$ cat src/rtl/gray_pkg.sv
// Shared constants and types for the RGB-to-gray luma pipeline.
// The BT.601 weights must sum to 256 so the >>8 rescale is exact and rounding stays in range.
package gray_pkg;
    localparam int W_R    = 77;
    localparam int W_G    = 150;
    localparam int W_B    = 29;
    localparam int ROUND  = 128;
    localparam int PIX_W  = 8;
    localparam int PROD_W = 16;

    localparam bit WEIGHTS_OK = ((W_R + W_G + W_B) == 256);

    typedef struct packed {
        logic [PIX_W-1:0] r;
        logic [PIX_W-1:0] g;
        logic [PIX_W-1:0] b;
    } rgb_t;
endpackage

$ cat src/rtl/frame_pixel_counter.sv
// Counts emitted pixels within a frame and flags the final pixel index.
module frame_pixel_counter #(
    parameter int PIXELS_PER_FRAME = 1024,
    parameter int CNT_W            = $clog2(PIXELS_PER_FRAME)
) (
    input  logic             CLK,
    input  logic             CLEAR,
    input  logic             inc,
    output logic [CNT_W-1:0] count,
    output logic             last
);
    assign last = (count == CNT_W'(PIXELS_PER_FRAME - 1));

    always_ff @(posedge CLK or negedge CLEAR) begin
        if (!CLEAR) begin
            count <= '0;
        end else if (inc) begin
            count <= last ? '0 : count + CNT_W'(1);
        end
    end
endmodule

$ cat src/rtl/rgb_to_gray_pipe.sv
// Three-stage BT.601 luma pipeline: weighted products, rounded sum, rescale to 8 bits.
// A downstream Hold freezes every stage; the output strobe is suppressed while held.
module rgb_to_gray_pipe
    import gray_pkg::*;
#(
    parameter int PIXELS_PER_FRAME = 1024,
    parameter int CNT_W            = $clog2(PIXELS_PER_FRAME)
) (
    input  logic             CLK,
    input  logic             CLEAR,
    input  logic             In_Valid,
    output logic             In_Ready,
    input  logic [7:0]       R_In,
    input  logic [7:0]       G_In,
    input  logic [7:0]       B_In,
    input  logic             Hold,
    output logic [7:0]       Gray_Out,
    output logic             Out_Enable,
    output logic             Frame_Done,
    output logic [CNT_W-1:0] Pixel_Count
);
    if (!WEIGHTS_OK) begin : g_weight_check
        $error("gray_pkg weights must sum to 256");
    end

    function automatic logic [PROD_W-1:0] weigh(input logic [PIX_W-1:0] c, input int w);
        return PROD_W'(w) * PROD_W'(c);
    endfunction

    rgb_t              pix;
    logic              v1, v2, v3;
    logic [PROD_W-1:0] p_r, p_g, p_b;
    logic [PROD_W-1:0] sum;
    logic              last;

    assign pix = '{r: R_In, g: G_In, b: B_In};

    // Handshake: a pixel transfers on any rising edge where In_Valid and In_Ready are both 1;
    // In_Ready drops whenever Hold is high or the block is in reset, so nothing is consumed then.
    assign In_Ready   = CLEAR & ~Hold;
    assign Out_Enable = v3 & ~Hold;
    assign Frame_Done = Out_Enable & last;

    always_ff @(posedge CLK or negedge CLEAR) begin
        if (!CLEAR) begin
            v1  <= 1'b0;
            p_r <= '0;
            p_g <= '0;
            p_b <= '0;
        end else if (!Hold) begin
            v1 <= In_Valid;
            if (In_Valid) begin
                p_r <= weigh(pix.r, W_R);
                p_g <= weigh(pix.g, W_G);
                p_b <= weigh(pix.b, W_B);
            end
        end
    end

    // Worst case 255*256 + 128 = 65408, so the 16-bit sum cannot wrap.
    always_ff @(posedge CLK or negedge CLEAR) begin
        if (!CLEAR) begin
            v2  <= 1'b0;
            sum <= '0;
        end else if (!Hold) begin
            v2 <= v1;
            if (v1) begin
                sum <= p_r + p_g + p_b + PROD_W'(ROUND);
            end
        end
    end

    // Gray_Out only moves when a real pixel arrives, so it holds across bubbles.
    always_ff @(posedge CLK or negedge CLEAR) begin
        if (!CLEAR) begin
            v3       <= 1'b0;
            Gray_Out <= '0;
        end else if (!Hold) begin
            v3 <= v2;
            if (v2) begin
                Gray_Out <= PIX_W'(sum >> 8);
            end
        end
    end

    frame_pixel_counter #(
        .PIXELS_PER_FRAME(PIXELS_PER_FRAME),
        .CNT_W           (CNT_W)
    ) u_counter (
        .CLK  (CLK),
        .CLEAR(CLEAR),
        .inc  (Out_Enable),
        .count(Pixel_Count),
        .last (last)
    );
endmodule

$ cat config.mk
export PLATFORM = asap7
export DESIGN_NAME = rgb_to_gray_pipe
export DESIGN_NICKNAME = d
export VERILOG_FILES = /design/src/rtl/gray_pkg.sv /design/src/rtl/frame_pixel_counter.sv /design/src/rtl/rgb_to_gray_pipe.sv
export SDC_FILE = /design/constraint.sdc
export NUM_CORES = 1
export LEC_CHECK = 0
export BUFFER_PORTS_ARGS = -buffer_cell BUFx2_ASAP7_75t_R
export CORE_MARGIN = 1
export CORE_UTILIZATION = 55
export CORNER = WC
export CTS_BUF_LIST = BUFx4_ASAP7_75t_R BUFx8_ASAP7_75t_R
export DETAILED_ROUTE_END_ITERATION = 8
export PLACE_DENSITY = 0.75
export SKIP_CTS_REPAIR_TIMING = 1
export SLEW_MARGIN = 15
export SYNTH_ARGS = -nofsm -noshare
export SYNTH_HDL_FRONTEND = slang
export SYNTH_SLANG_ARGS = --single-unit
$ cat constraint.sdc
# times in ps, capacitances in fF
create_clock -name CLK -period 2260 [get_ports CLK]
set_clock_uncertainty 5 [all_clocks]
set_input_delay 226 -clock CLK [delete_from_list [all_inputs] [get_ports CLK]]
set_output_delay 226 -clock CLK [all_outputs]
set_load 1 [all_outputs]
==> summary.txt, run 1 <==
Outcome
  – Status: completed

Critical path
  – WP data arrival: 1082 ps
  – Critical Path Sink Type: flip-flop
  – Register-to-Register Path Depth: 12
  – Worst setup endpoint: p_r[11]
  – Startpoint types: input port
  – R2R Path End: sum[14]
  – Reg2reg setup slack: 1484 ps
  – CP max FO: 20
  – Reg2reg start: p_g[6]
  – WP data required: 2317 ps
  – Critical Path Source: R_In[3]
  – Critical setup path kind: in -> reg

GRT
  – GRT Util Overall: 8.312%
  – GR Overflow Total: 0
  – M2 Use GR: 18.23%
  – M3 usage: 18.23%
  – Vias in the first global route: 6,254
  – First-pass GRT wire length: 2771 um
  – M4 GRT Util: 2.279%
  – Maximum number of pins on one net before global-route repair: 65
  – GR peak layer: M2

Flow run
  – Maxcap violations: 0

Placement
  – Post-DP HPWL: 1298 um
  – Port buffer count: 48
  – DP Cell Count: 937
  – Routability Congestion: 0.5682

STA
  – Max-slew headroom: 31.65%
  – Tightest Pin Transition: 218.7 ps
  – Hold Slack: 86.51 ps
  – Final hold violation count: 0
  – Final Max Slew Viols: 0
  – Maximum clock rate: 0.9761 GHz
  – RSZ-0062 raised after global routing: no
  – Fin Setup TNS: 0 ps
  – Crit share post-route: 45.33%
  – Setup Viol. Count Final: 0
  – Min Tclk post-route: 1024 ps

Detailed routing
  – Wire per inst: 1.694 um
  – Final ANT Viol Nets: 0
  – Vias: 6,511
  – Vias per cell: 6.839
  – DRC: 0
  – Post-Route WL: 1613 um
  – DR pass1 iterations: 3
  – 1st-iter DRT viols: 169

Clocking
  – Max H-tree Level: 3
  – Clk sink count: 72
  – CTS max path bufs: 2
  – Clk slew on worst S/H paths: 35 ps
  – Num CTS Buffers: 9
  – Clock root buffer: BUFx4
  – CTS tree: built
  – Clock latency on the worst-skew pair: 93 ps

Cells and area
  – Area Overhead vs Synth: 8.414%
  – Fillers: 915
  – Commonest non-fill, non-tap cells in the layout: 79 x INVx1, 73 x XNOR2x2, 72 x DFFASRHQNx1, 72 x TIEHIx1, 63 x NAND2x1
  – Final nets: 915
  – Antenna cells: 0
  – Commonest non-fill, non-tap cell in the layout: INVx1
  – Share of cells above drive strength 1: 38.06%
  – Fin cells: 952

Synthesis
  – Synth warn: 1
  – Post-synthesis sequential area ratio: 27.11%
  – Async set or reset register ratio after synthesis: 100.0%
  – Cell variety after synth: 42
  – Synth Instances: 752
  – Mean Syn Cell Area: 0.1339 sq um
  – Yosys reg bits: 72
  – Cell Area, Synth: 100.7 sq um
  – Synth Flop Type: DFFASRHQNx1

Floorplan
  – Full die area: 241.2 sq um
  – Initial core utilization: 56.37%
  – Rows: 49
  – Die W: 15.53 um
  – Die Ht: 15.53 um
  – Core ar.: 178.6 sq um
  – Io pins: 49

Pwr
  – Leakage: 963.9 nW
  – Peak VDD IR: 0.9495 mV
  – Cell Pwr Density: 2212 mW/mm^2
  – Post-layout power: 241.5 uW

Worst hold path
  – Worst Hold Class: reg -> reg
[critical path, cell delays in order]
cell and delay [ps]:
BUFx2 71, INVx2 46, FAx1 168, AND3x1 61, INVx1 21, FAx1 159
NOR3x1 78, AOI21x1 38, FAx1 55, INVx1 24, AO221x1 49, XOR2x2 50
OA21x2 29
[state kept, by name (all words and copies together), names as in the netlist]
name and count:
p_g 15, p_b 13, v2 1, u_counter.count 10
sum 8, Gray_Out 8, v1 1, p_r 15
v3 1
[cell usage after synthesis, types with 23 or more instances]
cell         number  share of area, %
XOR2x2           29               4.6
BUFx2            29               2.1
AND2x2           46               4.0
NOR2x1           26               2.3
AO21x1           52               4.5
FAx1             37               7.5
AOI21x1          23               2.7
INVx1            79               3.4
MAJx2            25               3.3
AND3x1           36               3.1
OA21x2           46               4.7
NAND2x1          63               5.5
XNOR2x2          73                12
DFFASRHQNx1      72                27
[cells by family after synthesis]
kind of cell               Yosys count  share of synthesized area (%)
adders and majority gates           62                          10.76
AOI/OAI and AO/OA                  178                          19.77
other                                1                        0.04345
xor gates and xnor gates           105                          16.77
buffers and inverters              120                          6.517
and+or+nand+nor                    214                          19.03
DFF                                 72                          27.11
[per-layer routing]
| metal | wire length (um) | part of all wire, % |
|---|---|---|
| M7 | 0 | 0 |
| M6 | 0 | 0 |
| M5 | 32 | 2.0 |
| M4 | 103 | 6.4 |
| M3 | 881 | 55 |
| M2 | 595 | 37 |
[where the power goes]
part | leakage [nW] | internal (mW) | switching (mW)
combinational | 753 | 0.0980 | 0.0710
clock | 24.2 | 0.00754 | 0.0103
sequential | 186 | 0.0439 | 0.00965
[cell type report]
| type | count | area (sq um) | area share, % |
|---|---|---|---|
| clock inverter | 5 | 0.3937 | 0.3607 |
| clock buffer | 10 | 1.094 | 1.002 |
| timing repair buffer | 51 | 3.776 | 3.460 |
| multi-input combinational | 559 | 66.78 | 61.18 |
| tap | 98 | 2.858 | 2.618 |
| tie | 72 | 3.149 | 2.885 |
| sequential | 72 | 27.29 | 25.01 |
| inverter | 85 | 3.805 | 3.487 |
[worst min path at each step]
stage,start,to,slack (ps),depth (start not counted)
2_1_floorplan,p_b[2],p_b[2],84,1
3_3_place_gp,p_b[3],p_b[3],89,1
3_5_place_dp,p_b[3],p_b[3],90,1
4_1_cts,v2,v3,89,1
5_1_grt,p_b[3],p_b[3],92,1
6_report,v2,v3,87,1
[per-stage QoR]
stage,utilization (%),worst slack (ps),instance area (sq um)
finish,61.11,1236,109.1
global route,61.11,1199,109.1
CTS,61.11,1246,109.1
detailed placement,60.28,1145,107.7
global placement,60.28,1179,107.7
floorplan,-,1237,103.8
No activity file was read; power rests on OpenSTA's default activity.
==> inputs of run 2 (changes only) <==
==> constraint.sdc (replaced) <==
# times in ps, capacitances in fF
create_clock -name CLK -period 985 [get_ports CLK]
set_clock_uncertainty 5 [all_clocks]
set_input_delay 98.5 -clock CLK [delete_from_list [all_inputs] [get_ports CLK]]
set_output_delay 98.5 -clock CLK [all_outputs]
set_load 1 [all_outputs]
==> run 2 against run 1 <==
Sequential power is 130% higher. Total power is 130% higher. Sequential cell count stayed put. Clock power is 150% higher. First-iteration DRC count is 16% higher. Routed wire length is 0.25% higher. Design area is 0.97% higher. Critical endpoint is now p_r[12].
==> summary.txt, run 2 (synthesis gave the netlist of run 1 again) <==
Outcome
  – Status: completed

Cells and area
  – Commonest non-fill, non-tap cells in the layout: 79 x INVx1, 73 x XNOR2x2, 72 x DFFASRHQNx1, 72 x TIEHIx1, 63 x NAND2x1
  – Antenna cells: 0 (unchanged)
  – Share of cells above drive strength 1: 38.77% (+0.72 points)
  – Multi-input combinational cell area: 66.78 sq um (unchanged)
  – Sequential Area: 27.29 sq um (unchanged)
  – Final nets: 924 (+0.98%)
  – Biggest regs: p_g (15), p_r (15), p_b (13)
  – Area Overhead vs Synth: 9.471%
  – Fillers: 973 (+6.3%)
  – Commonest non-fill, non-tap cell in the layout: INVx1
  – Final core occ: 61.71% (+0.60 points)

Clocking
  – Clock root buffer: BUFx4
  – Num CTS Buffers: 9 (unchanged)
  – CTS tree: built
  – Max H-tree Level: 3 (unchanged)
  – Clk slew on worst S/H paths: 33 ps (-2 ps)
  – CTS max path bufs: 2 (unchanged)
  – Clock latency on the worst-skew pair: 92 ps (about the same)
  – Clk sink count: 72 (unchanged)

STA
  – Maximum clock rate: 1.205 GHz
  – Min Tclk post-route: 829.8 ps
  – Crit share post-route: 84.24%
  – Setup Viol. Count Final: 0 (unchanged)
  – RSZ-0062 raised after global routing: no
  – Final Max Slew Viols: 0 (unchanged)
  – Tightest Pin Transition: 199.4 ps (-19.33 ps)
  – Final hold violation count: 0 (unchanged)
  – Max-slew headroom: 37.69% (+6.0 points)
  – Fin Setup TNS: 0 ps (unchanged)

Detailed routing
  – WL M4: 106 um (+2.9%)
  – Post-Route WL: 1617 um (+0.25%)
  – Vias: 6,566 (+0.84%)
  – M2 wire length: 602 um (+1.2%)
  – Final ANT Viol Nets: 0 (unchanged)
  – M3 Wirelength: 864 um (-1.9%)
  – Vias per cell: 6.825 (-0.20%)
  – DR pass1 iterations: 4 (+1)
  – DRC: 0 (unchanged)
  – Wire per inst: 1.681 um (-0.79%)
  – 1st-iter DRT viols: 196 (+16%)

Placement
  – Post-DP HPWL: 1320 um (+1.7%)
  – Routability Congestion: 0.5673 (-0.16%)
  – Port buffer count: 48 (unchanged)

Floorplan
  – Io pins: 49 (unchanged)
  – Initial core utilization: 56.37% (unchanged)
  – Die W: 15.53 um (unchanged)
  – Die Ht: 15.53 um (unchanged)
  – Core ar.: 178.6 sq um (unchanged)
  – Full die area: 241.2 sq um (unchanged)
  – Rows: 49 (unchanged)

Pwr
  – Peak VDD IR: 2.285 mV (+140%)
  – Leakage: 981.9 nW (+1.9%)
  – Cell Pwr Density: 5059 mW/mm^2 (+130%)

Critical path
  – Crit-path slowest cell: FAx1
  – WP data required: 1037 ps (-1281 ps)
  – CP max FO: 7 (-65%)
  – WP data arrival: 881 ps (-200 ps)
  – Worst path bufs/invs: 3 (-1)
  – Reg2reg setup slack: 205 ps (-1279 ps)
  – Critical path's largest stage delay: 178 ps (+10 ps)
  – Critical Path Sink Type: flip-flop
  – Crit-path cells: BUFx2 > INVx1 > FAx1 > XNOR2x2 > FAx1 > NOR3x1 > BUFx2 > OA31x2 > OA21x2 > OA222x2 > OA211x2 > AOI221x1
  – Critical setup path kind: in -> reg
  – Startpoint types: input port
  – Delay-heaviest family, CP: adder cells

GRT
  – Vias in the first global route: 6,274 (+0.32%)
  – GR Overflow Total: 0 (unchanged)
  – Maximum number of pins on one net before global-route repair: 38 (-42%)
  – First-pass GRT wire length: 2803 um (+1.2%)
  – GRT Util Overall: 8.447% (+0.14 points)

Flow run
  – Maxcap violations: 0 (unchanged)

Worst hold path
  – Worst Hold Class: in -> async
==> run 2: changes by cell type in the layout (fill, tap and decap cells not counted) <==
| cell | previous run | this run |
|---|---|---|
| BUFx6f | 0 | 2 |
| BUFx10 | 0 | 1 |
| BUFx8 | 1 | 2 |
| INVx4 | 1 | 0 |
| BUFx4 | 9 | 11 |
| BUFx5 | 1 | 0 |
| BUFx2 | 49 | 56 |
| INVx5 | 1 | 0 |
| INVx2 | 7 | 8 |
| INVx3 | 2 | 1 |
==> run 2: final timing paths <==
path,from,end,cells past startpoint
worst max-delay path,R_In[5],p_r[12],12
worst min-delay path,CLEAR,u_counter.count[2],1
worst max register to register,p_g[6],sum[14],12
worst min register to register,p_b[3],p_b[3],1
max in group asynchronous,CLEAR,p_g[9],3
min in group CLK,R_In[0],p_r[0],2
==> run 2: metal layers <==
layer | global-route usage (%) | part of all wire, %
M2 | 18.72 | 37
M3 | 18.23 | 53
M5 | 2.284 | 2.7
M4 | 1.746 | 6.6
M7 | 0 | 0
M6 | 0 | 0
==> run 2: power by group <==
| part | internal, mW | total, mW | switching (mW) |
|---|---|---|---|
| combinational | 0.226 | 0.390 | 0.164 |
| clock | 0.0217 | 0.0443 | 0.0226 |
| sequential | 0.101 | 0.123 | 0.0222 |
==> run 2: through the flow <==
| stage | hold slack (ps) | power [mW] | setup WS, ps | cell area (sq um) | std cells |
|---|---|---|---|---|---|
| floorplan | 65.25 | 0.4764 | 89.84 | 103.8 | 823 |
| global placement | 89.34 | 0.5094 | 86.51 | 108.2 | 944 |
| detailed placement | 88.81 | 0.5153 | 60.93 | 108.2 | 944 |
| CTS | 20.14 | 0.5590 | 160.2 | 109.9 | 960 |
| global route | 17.30 | 0.5816 | 118.7 | 110.2 | 962 |
| finish | 20.07 | 0.5576 | 155.2 | 110.2 | 962 |
==> run 2: final cells by class <==
cell class              instances  area share, %
tie cells                      72          2.858
repair buffers                 60          4.233
flip-flops and latches         72          24.77
clock buffers                  13          1.336
well taps                      98          2.593
multi-input cells             559          60.59
inverters                      85          3.453
clock inverters                 3         0.1720
==> inputs of run 3 (changes only) <==
==> constraint.sdc (replaced) <==
# times in ps, capacitances in fF
create_clock -name CLK -period 785 [get_ports CLK]
set_clock_uncertainty 5 [all_clocks]
set_input_delay 78.5 -clock CLK [delete_from_list [all_inputs] [get_ports CLK]]
set_output_delay 78.5 -clock CLK [all_outputs]
set_load 1 [all_outputs]
==> run 3 against run 2 <==
Design area up 1.7%. Largest power group unchanged. Critical path type is now reg -> reg. Die area unchanged. Routed wire length up 4.3%. Setup slack worse by 140 ps. Total power up 27%. Combinational power up 28%. Non-clock buffer count up 29. Count of clock-buffer cells in the layout down 3.
==> summary.txt, run 3 (synthesis gave the netlist of run 1 again) <==
Critical path
  – Critical path's largest stage delay: 115 ps (-64 ps)
  – WP data arrival: 825 ps (-56 ps)
  – CP most frequent cell: OA21x2
  – Worst setup endpoint: sum[14]
  – Critical setup path kind: reg -> reg
  – CP max FO: 3 (-4)
  – Reg2reg start: p_b[6]
  – Critical Path Source: p_b[6]
  – WP data required: 844 ps (-192 ps)
  – Register-to-Register Path Depth: 13 (+1)
  – Reg2reg setup slack: 19 ps (-186 ps)
  – Crit-path slowest cell: DFFASRHQNx1
  – Critical Path Sink Type: flip-flop
  – R2R Path End: sum[14]
  – Crit-path cells: FAx1 > FAx1 > BUFx3 > AND3x1 > OAI21x1 > OA21x2 > AO21x1 > AO221x1 > AO32x1 > OA211x2 > OA21x2 > XOR2x2 > OA21x2
  – Startpoint types: flip-flop

STA
  – Min Tclk post-route: 766.0 ps
  – Max-slew headroom: 37.37% (-0.32 points)
  – Setup Viol. Count Final: 0 (unchanged)
  – Final hold violation count: 0 (unchanged)
  – Final Max Slew Viols: 0 (unchanged)
  – Tightest Pin Transition: 200.4 ps (+1.018 ps)
  – Maximum clock rate: 1.306 GHz
  – Hold Slack: 20.48 ps (+0.4131 ps)
  – Crit share post-route: 97.57%

Pwr
  – Logic gate share of total power: 70.8% (+0.8 points)
  – Leakage: 1007 nW (+2.5%)
  – Clk pwr share: 7.3% (-0.6 points)
  – Switch Pwr: 267.2 uW (+28%)
  – Peak VDD IR: 3.075 mV (+35%)
  – Seq pwr share: 21.9% (-0.2 points)
  – Switching Fraction: 37.76% (+0.39 points)
  – Cell Pwr Density: 6311 mW/mm^2 (+25%)
  – Internal power: 439.4 uW (+26%)

Detailed routing
  – 1st-iter DRT viols: 120 (-39%)
  – DR pass1 iterations: 4 (unchanged)
  – DRC: 0 (unchanged)
  – Wire per inst: 1.704 um (+1.4%)
  – Vias: 6,747 (+2.8%)
  – Final ANT Viol Nets: 0 (unchanged)
  – Post-Route WL: 1687 um (+4.3%)
  – Vias per cell: 6.815 (-0.15%)

Cells and area
  – Multi-input combinational cell area: 66.78 sq um (unchanged)
  – Final instance area: 112.1 sq um (+1.7%)
  – Final nets: 953 (+3.1%)
  – Commonest non-fill, non-tap cells in the layout: 83 x BUFx2, 76 x INVx1, 73 x XNOR2x2
  – Sequential Area: 27.29 sq um (unchanged)
  – Share of cells above drive strength 1: 41.03% (+2.3 points)
  – Commonest non-fill, non-tap cell in the layout: BUFx2
  – Biggest regs: p_g (15), p_r (15), p_b (13)
  – Area Overhead vs Synth: 11.37%
  – Antenna cells: 0 (unchanged)
  – Fillers: 931 (-4.3%)

Floorplan
  – Die Ht: 15.53 um (unchanged)
  – Core ar.: 178.6 sq um (unchanged)
  – Io pins: 49 (unchanged)
  – Full die area: 241.2 sq um (unchanged)
  – Die W: 15.53 um (unchanged)
  – Initial core utilization: 56.37% (unchanged)
  – Rows: 49 (unchanged)

Flow run
  – Maxcap violations: 0 (unchanged)

Clocking
  – Clock root buffer: BUFx4
  – Num CTS Buffers: 9 (unchanged)
  – Max H-tree Level: 3 (unchanged)
  – CTS tree: built
  – Clk sink count: 72 (unchanged)
  – Clock latency on the worst-skew pair: 92 ps (about the same)
  – Clk slew on worst S/H paths: 34 ps (about the same)
  – CTS max path bufs: 2 (unchanged)

GRT
  – First-pass GRT wire length: 2899 um (+3.4%)
  – Maximum number of pins on one net before global-route repair: 40 (+5.3%)
  – Vias in the first global route: 6,500 (+3.6%)
  – GRT Util Overall: 8.784% (+0.34 points)
  – GR Overflow Total: 0 (unchanged)

Worst hold path
  – Worst Hold Class: in -> async

Placement
  – Routability Congestion: 0.5869 (+3.5%)
  – Post-DP HPWL: 1395 um (+5.6%)
  – Port buffer count: 48 (unchanged)
  – Placed inst area: 110.3 sq um (+2.0%)

Outcome
  – Status: completed
[run 3: critical path, delay by kind of cell, from the launching register on]
kind	cells	cell delay (ps)
compound gates	8	317
xor+xnor	1	52
fa+ha+maj	2	161
buf+inv	1	47
flops	1	115
simple gates	1	41
[run 3: metrics by stage]
stage | TNS [ps] | utilization, % | std cells | power (mW) | setup WS (ps)
2_1_floorplan | -28.46 | - | 823 | 0.5983 | -27.05
3_3_place_gp | -2.995 | 61.76 | 971 | 0.6451 | -2.995
3_5_place_dp | -27.44 | 61.76 | 971 | 0.6538 | -22.08
4_1_cts | 0 | 62.60 | 986 | 0.7045 | 8.737
5_1_grt | -1.539 | 62.78 | 990 | 0.7377 | -1.539
6_report | 0 | 62.78 | 990 | 0.7076 | 19.05
[run 3: worst min-delay path by stage]
| stage | end | from | cells past startpoint | slack, ps |
|---|---|---|---|---|
| after floorplan | Gray_Out[0] | CLEAR | 0 | 45 |
| after global placement | p_b[5] | p_b[5] | 1 | 89 |
| after detailed placement | p_b[5] | p_b[5] | 1 | 89 |
| after CTS | u_counter.count[3] | CLEAR | 1 | -3 |
| after global routing | u_counter.count[3] | CLEAR | 2 | 14 |
| final | u_counter.count[3] | CLEAR | 2 | 20 |
[run 3: final cells by class]
cell class	count	share of cell area [%]
Tap cell	98	2.549
Clock buffer	10	0.9753
Tie cell	72	2.809
Timing Repair Buffer	89	5.865
Inverter	85	3.550
Sequential cell	72	24.34
Clock inverter	5	0.3511
Multi-Input combinational cell	559	59.56
[run 3: metal layers]
| metal | GRT usage, % | wire length [um] | up-vias |
|---|---|---|---|
| M1 | - | - | 2605 |
| M2 | 18.92 | 618 | 3843 |
| M3 | 19.66 | 931 | 265 |
| M4 | 1.956 | 103 | 34 |
| M5 | 1.898 | 35 | 0 |
| M6 | 0 | 0 | 0 |
| M7 | 0 | 0 | - |
[run 3: power by group through the flow]
stage	registers [mW]	logic [mW]	clock network, mW
finish	0.155	0.501	0.0515
global route	0.157	0.525	0.0551
CTS	0.155	0.497	0.0519
floorplan	0.153	0.445	0
detailed placement	0.157	0.496	0
global placement	0.157	0.489	0
